==> src/rtl/neo_spike_detector.sv <==
`default_nettype none
// +--------------------------------------------------------------------------+
// | neo_spike_detector                                                       |
// | Streaming NEO spike pre-detector with EMA-adaptive threshold, warm-up    |
// | gating and refractory suppression. Fixed 3-cycle latency.                |
// | Revision: 1.0                                                            |
// +--------------------------------------------------------------------------+
module neo_spike_detector #(
  parameter int          DATA_W    = 16,
  parameter int          AVG_SHIFT = 10,
  parameter int          THR_SHIFT = 3,
  parameter logic [32:0] MIN_THR   = 33'd1000,
  parameter int          REFRACT   = 50,
  parameter int          WARMUP    = 1024
) (
  input  logic                     clk,
  input  logic                     rst,
  input  logic                     sample_valid,
  input  logic signed [DATA_W-1:0] data_in,
  output logic                     det_valid,
  output logic                     det_flag,
  output logic signed [2*DATA_W:0] psi_out,
  output logic [31:0]              sample_idx
);

  localparam int c_prod_w = 2 * DATA_W;
  localparam int c_psi_w  = 2 * DATA_W + 1;
  localparam int c_acc_w  = c_psi_w + AVG_SHIFT;
  localparam int c_thr_w  = c_psi_w + THR_SHIFT;
  localparam int c_wu_w   = $clog2(WARMUP + 1);
  localparam int c_rf_w   = $clog2(REFRACT + 1);

  // Stage 0/1: delay line and products
  logic signed [DATA_W-1:0]   r_x1, r_x2;
  logic signed [c_prod_w-1:0] r_sq, r_prod;
  logic                       r_v1, r_v2;
  logic [31:0]                r_idx_cnt, r_idx1, r_idx2;
  logic signed [c_psi_w-1:0]  r_psi;

  // Stage 3 state
  logic [c_acc_w-1:0]         r_acc;
  logic [c_wu_w-1:0]          r_warm;
  logic [c_rf_w-1:0]          r_refr;

  logic signed [c_prod_w-1:0] w_sq, w_prod;
  logic [c_psi_w-1:0]         w_psi_pos;
  logic [c_psi_w-1:0]         w_mean;
  logic [c_thr_w-1:0]         w_thr_scaled, w_thr;
  logic                       w_raw, w_warm, w_det;
  logic [c_acc_w-1:0]         w_acc_next;

  assign w_sq   = c_prod_w'(r_x1) * c_prod_w'(r_x1);
  assign w_prod = c_prod_w'(data_in) * c_prod_w'(r_x2);

  always_ff @(posedge clk or posedge rst) begin
    if (rst) begin
      r_x1      <= '0;
      r_x2      <= '0;
      r_sq      <= '0;
      r_prod    <= '0;
      r_v1      <= 1'b0;
      r_idx_cnt <= '0;
      r_idx1    <= '0;
    end else begin
      r_v1 <= sample_valid;
      if (sample_valid) begin
        r_x1      <= data_in;
        r_x2      <= r_x1;
        r_sq      <= w_sq;
        r_prod    <= w_prod;
        r_idx1    <= r_idx_cnt;
        r_idx_cnt <= r_idx_cnt + 32'd1;
      end
    end
  end

  always_ff @(posedge clk or posedge rst) begin
    if (rst) begin
      r_v2   <= 1'b0;
      r_psi  <= '0;
      r_idx2 <= '0;
    end else begin
      r_v2 <= r_v1;
      if (r_v1) begin
        r_psi  <= c_psi_w'(r_sq) - c_psi_w'(r_prod);
        r_idx2 <= r_idx1;
      end
    end
  end

  // Decision uses the threshold derived from acc before this result's update
  assign w_psi_pos    = r_psi[c_psi_w-1] ? '0 : $unsigned(r_psi);
  assign w_mean       = r_acc[c_acc_w-1:AVG_SHIFT];
  assign w_thr_scaled = {w_mean, {THR_SHIFT{1'b0}}};
  assign w_thr        = (w_thr_scaled > c_thr_w'(MIN_THR)) ? w_thr_scaled : c_thr_w'(MIN_THR);
  assign w_raw        = c_thr_w'(w_psi_pos) > w_thr;
  assign w_warm       = (r_warm >= c_wu_w'(WARMUP));
  assign w_det        = w_raw && w_warm && (r_refr == '0);
  assign w_acc_next   = r_acc + c_acc_w'(w_psi_pos) - c_acc_w'(w_mean);

  always_ff @(posedge clk or posedge rst) begin
    if (rst) begin
      det_valid  <= 1'b0;
      det_flag   <= 1'b0;
      psi_out    <= '0;
      sample_idx <= '0;
      r_acc      <= '0;
      r_warm     <= '0;
      r_refr     <= '0;
    end else begin
      det_valid <= r_v2;
      if (r_v2) begin
        det_flag   <= w_det;
        psi_out    <= r_psi;
        sample_idx <= r_idx2;
        r_acc      <= w_acc_next;
        if (!w_warm) begin
          r_warm <= r_warm + 1'b1;
        end
        if (w_det) begin
          r_refr <= c_rf_w'(REFRACT);
        end else if (r_refr != '0) begin
          r_refr <= r_refr - 1'b1;
        end
      end
    end
  end

endmodule
`default_nettype wire

==> config.mk <==
export PLATFORM = asap7
export DESIGN_NAME = neo_spike_detector
export DESIGN_NICKNAME = d
export VERILOG_FILES = /design/src/rtl/neo_spike_detector.sv
export SDC_FILE = /design/constraint.sdc
export NUM_CORES = 2
export LEC_CHECK = 0
export BUFFER_PORTS_ARGS = -buffer_cell BUFx2_ASAP7_75t_R
export CAP_MARGIN = 20
export CORE_AREA = 1 1 34.1 27.7
export CORNER = WC
export DETAILED_ROUTE_END_ITERATION = 8
export DIE_AREA = 0 0 35.1 28.7
export GPL_TIMING_DRIVEN = 0
export PLACE_DENSITY = 0.92
export SYNTH_ARGS = -nofsm -noshare
export SYNTH_HDL_FRONTEND = slang
export SYNTH_SLANG_ARGS = --single-unit
==> constraint.sdc <==
# times in ps, capacitances in fF
create_clock -name clk -period 2240 [get_ports clk]
set_input_delay 224 -clock clk [delete_from_list [all_inputs] [get_ports clk]]
set_output_delay 224 -clock clk [all_outputs]
set_load 3 [all_outputs]
## Word-level counts from Yosys, hierarchy flattened

Cells that the tools add are included.
Widths: inputs -> output; s select.

- Register bits: 354
- Bits in latches: 0
- Memory bits (writable): 0
- ROM bits: 0
- Bits of input ports: 19
- Output and inout port bits: 67
- Logic and storage cells: 40
- Memories kept: 0

- Add/subtract/negate cells: 6
- $mul: 2
- Div/mod/pow operators: 0
- Order comparisons: 3
- Equality and inequality tests: 0
- Shift operators: 0
- Muxes and demuxes: 4
- Bitwise operators: 1
- Reduce and logical (&&, ||, !) cells: 7

Operator list:

| kind | number |
|---|---|
| $mul 16x16->32 | 2 |
| $add 43x32->43 | 1 |
| $sub 43x33->43 | 1 |
| $gt 32x36->1 | 1 |
| $gt 36x10->1 const B | 1 |
| $mux 36 | 1 |
| $sub 32x32->33 | 1 |
| $add 32x1->32 const B | 1 |
| $mux 32 | 1 |
| $mux 6 | 2 |
| $add 11x1->11 const B | 1 |
| $ge 11x11->1 const B | 1 |
| $logic_not 6->1 | 1 |
| $reduce_bool 6->1 | 1 |
| $sub 6x1->6 const B | 1 |
| $reduce_and 2->1 | 2 |
| $logic_and 1x1->1 | 2 |
| $reduce_bool 2->1 | 1 |
| $not 1->1 | 1 |

## Logic depth before layout (Yosys ltp)

- Depth in word-level cells: 7
- Depth in mapped cells: 34
- Gate-level depth less buffers: 30

## Least setup slack after synthesis

No wires, ideal clock.

- Kind: input port to flip-flop
- From: input port data_in[2]
- To: register r_prod[26]
- Setup time: 34.7 ps
- Data arrival time: 1682.8 ps
- Required time: 2205.3 ps
- Slack: 522.5 ps
- Stages on the path: 30
- Path buffers: 4
- Cell sequence: BUFx2 > BUFx2 > AND2x2 > FAx1 > XNOR2x2 > AND3x1 > BUFx2 > FAx1 > INVx1 > NOR2x1 > OA211x2 > OR4x1 > AOI21x1 > AO22x1 > BUFx3 > FAx1 > MAJx2 > MAJx2 > AO221x1 > OA21x2 > OA31x2 > MAJx2 > OR3x1 > AO32x1 > OA31x2 > AO21x1 > OA211x2 > AO21x1 > XNOR2x2 > AO21x1

- Longest elaborated chain between the ends: 1

Ends and longest elaborated chain:

| item | line | RTL |
|---|---|---|
| start, declared | 19 | `input logic signed [DATA_W-1:0] data_in,` |
| $mul 16x16->32 | 53 | `assign w_prod = c_prod_w'(data_in) * c_prod_w'(r_x2);` |
| end signal, assigned | 70 | `r_prod <= w_prod;` |
| end, declared | 35 | `logic signed [c_prod_w-1:0] r_sq, r_prod;` |

Every way passes these cells.
A chain may end at the register's enable or synchronous reset.

## Worst setup path after layout

- From: register r_x2[1]
- To: register r_prod[26]

- Longest elaborated chain between the ends: 1

Ends and longest elaborated chain:

| item | line | RTL |
|---|---|---|
| start, declared | 34 | `logic signed [DATA_W-1:0] r_x1, r_x2;` |
| start signal, assigned | 68 | `r_x2 <= r_x1;` |
| $mul 16x16->32 | 53 |  |

Every way passes these cells.

==> run metrics <==
crit path max fanout=10; Fillers=3705; Pre-antenna DRT Iters=5; r2r setup slk=401 ps; post-synth top area share=0.240; Final TNS setup=0 ps; origin of the critical flop-to-flop path=r_x2[1]; final hold violation count=0; area of the multi-input gates=368 µm²; Netlist cell types=45; Worst Setup EP=r_prod[26]; top cells by area, synth=DFFASRHQNx1, FAx1, XNOR2x2; Avg WL per Cell=2.32 µm; Crit path arrival time=1941 ps; Detailed Route Iter0 Violations=1014; startpoint types=register; H-tree depth=1; Slew @ Worst Pin=273 ps; register area share after synthesis=0.240; slack of the critical path=401 ps; placed cell area=588 µm²; Ys Warns=1; Starting Density=0.636; Critical path origin=r_x2[1]; HP Class=register to register; first-pass GRT wire length=19000 µm; gpl congestion=0.633; CTS tree=built; routed vias/inst=7.58; Gate Count Post-Synth=4443; clock sink total=352; post-CTS setup buffers=0; Site Rows=98; Core ar.=874 µm²; Worst Skew=15.1 ps; asr flop ratio synth=1.00; M3 WL post-DR=6020 µm; Max-slew headroom=0.147; RSZ-0062 raised after global routing=false; f_max=544 MHz; Via Count=39.1k; FF+latch area=133 µm²; area grow syn2layout=7.31%; latest clock arrival within the worst-skew pair=143 ps; # IOs=86; Crit. End Element=register; input/output buffers=79; Top Layer Used=M6; # DRC=0; critical path type=register to register; Reg clk slew, reported paths=25 ps; hold path startpoint=r_psi[8]; # resized after CTS=0; fin crit period=1839 ps; worst r2r dst=r_prod[26]; vias in the first global route=36.3k; dpl hpwl=9980 µm; CP peak stage delay=165 ps; Global Route Usage Sum=0.144; clock root buffer master=BUFx8; run status=complete, no violations; M4 WL=2300 µm; Mapped Avg Cell Area=0.125 µm²; Post-synth top flop=DFFASRHQNx1; area leader, netlist=DFFASRHQNx1; Seq cells post-synth=352; CTS Buf Count=22; M2 wire length=3430 µm; fin crit share=0.821; n_diodes=0; largest net degree at the start of global routing=42; die height=28.7 µm; Critical Path Slowest Stage Cell=FAx1; nets=5359; Total Routed Length=12000 µm; Setup violations, final=0; worst r2r path cells=31; CP required=2342 ps; Final Slew Violations=0; proportion of layout cells with a drive suffix above 1=0.368; die area=1010 µm²; max cap viols=0; number of routed nets with antenna violations=0; design area=597 µm²; Post-Syn Area=557 µm²; CTS max path bufs=3; cts hold-fix bufs=0; Die Wd=35.1 µm; GR Overflow Total=0; pre-CTS setup slack=342 ps
how the worst min path moves through the flow:
stage          endpoint  slack, ps  depth (start not counted)
3_3_place_gp   r_psi[8]         82                          1
5_1_grt            r_v1         82                          1
2_1_floorplan  r_psi[8]         78                          1
3_5_place_dp   r_psi[8]         84                          1
4_1_cts        r_psi[8]         83                          1
6_report       r_psi[8]         83                          1
cells in the final DEF, fill, tap and decap left out, types with 177 or more instances in the layout:
cell type and count:
TIEHIx1 352, BUFx2 272, NAND2x1 328, FAx1 434, DFFASRHQNx1 352, XOR2x2 177, XNOR2x2 307, OA21x2 286
AND2x2 399, INVx1 922, NOR2x1 213
worst max-delay path: cells and delay by family, from the launching register on:
kind                       cells  cell delay [ps]
AOI/OAI and AO/OA             12              520
xor gates and xnor gates       2              115
adders and majority gates      6              488
buffers and inverters          6              344
DFF                            1               86
and+or+nand+nor                5              239
area by class of cell:
type | count | share of cell area
plain buffers | 198 | 0.0248
clock buffers | 28 | 0.0130
clock inverters | 10 | 0.00291
inverters | 923 | 0.0677
multi-input cells | 2969 | 0.616
flip-flops and latches | 352 | 0.223
well taps | 246 | 0.0120
tie cells | 352 | 0.0258
repair buffers | 88 | 0.0145
per-stage QoR:
stage	util	hold WS [ps]	instances
5_1_grt	0.683	82.1	5166
3_5_place_dp	0.672	83.7	5128
6_report	0.683	83.3	5166
3_3_place_gp	0.669	81.9	5119
4_1_cts	0.683	83.4	5166
2_1_floorplan	-	78.1	4794
synth_stat cells, types with 2 or more instances:
library cell and number:
AOI211x1 3, AO211x2 3, OA21x2 286, FAx1 434
OA22x2 7, AO21x1 172, OA211x2 55, AO221x1 12
NOR2x1 213, NAND3x1 3, AOI21x1 27, OA222x2 3
AND3x1 56, DFFASRHQNx1 352, AOI22x1 4, NAND2x1 328
OR2x2 83, AO32x1 21, OR5x1 6, INVx1 923
BUFx6f 2, BUFx2 193, XNOR2x2 307, AND4x1 23
OAI21x1 40, OAI22x1 10, AND2x2 399, AND5x1 11
AO22x1 24, XOR2x2 177, OR4x1 27, AOI221x1 4
OR3x1 63, MAJx2 156, BUFx3 2, AO31x2 3
OA31x2 3
sequential cells by signal (all words and copies together), names as in the netlist, 16 cells and up:
name,flops
r_psi,33
r_sq,30
r_idx1,32
r_x1,16
r_idx_cnt,32
r_prod,32
r_x2,16
r_acc,43
r_idx2,32
psi_out,33
sample_idx,32
layer usage:
metal  up-vias  track usage
M6           0            0
M2       21700        0.338
M1       13300            -
M3        3895        0.300
M5          16       0.0170
M4         290       0.0534
M7           -            0
cells by family after synthesis:
family                     Yosys count  synth area share
buffers and inverters             1121            0.0991
adders and majority gates          590             0.196
AOI/OAI and AO/OA                  680             0.132
DFF                                352             0.240
xor gates and xnor gates           484             0.139
and+or+nand+nor                   1215             0.194
other                                1         0.0000786
Power is left out: the tool's default activity adds up to more than one toggle a clock period on the data nets, which glitch-free logic cannot reach.
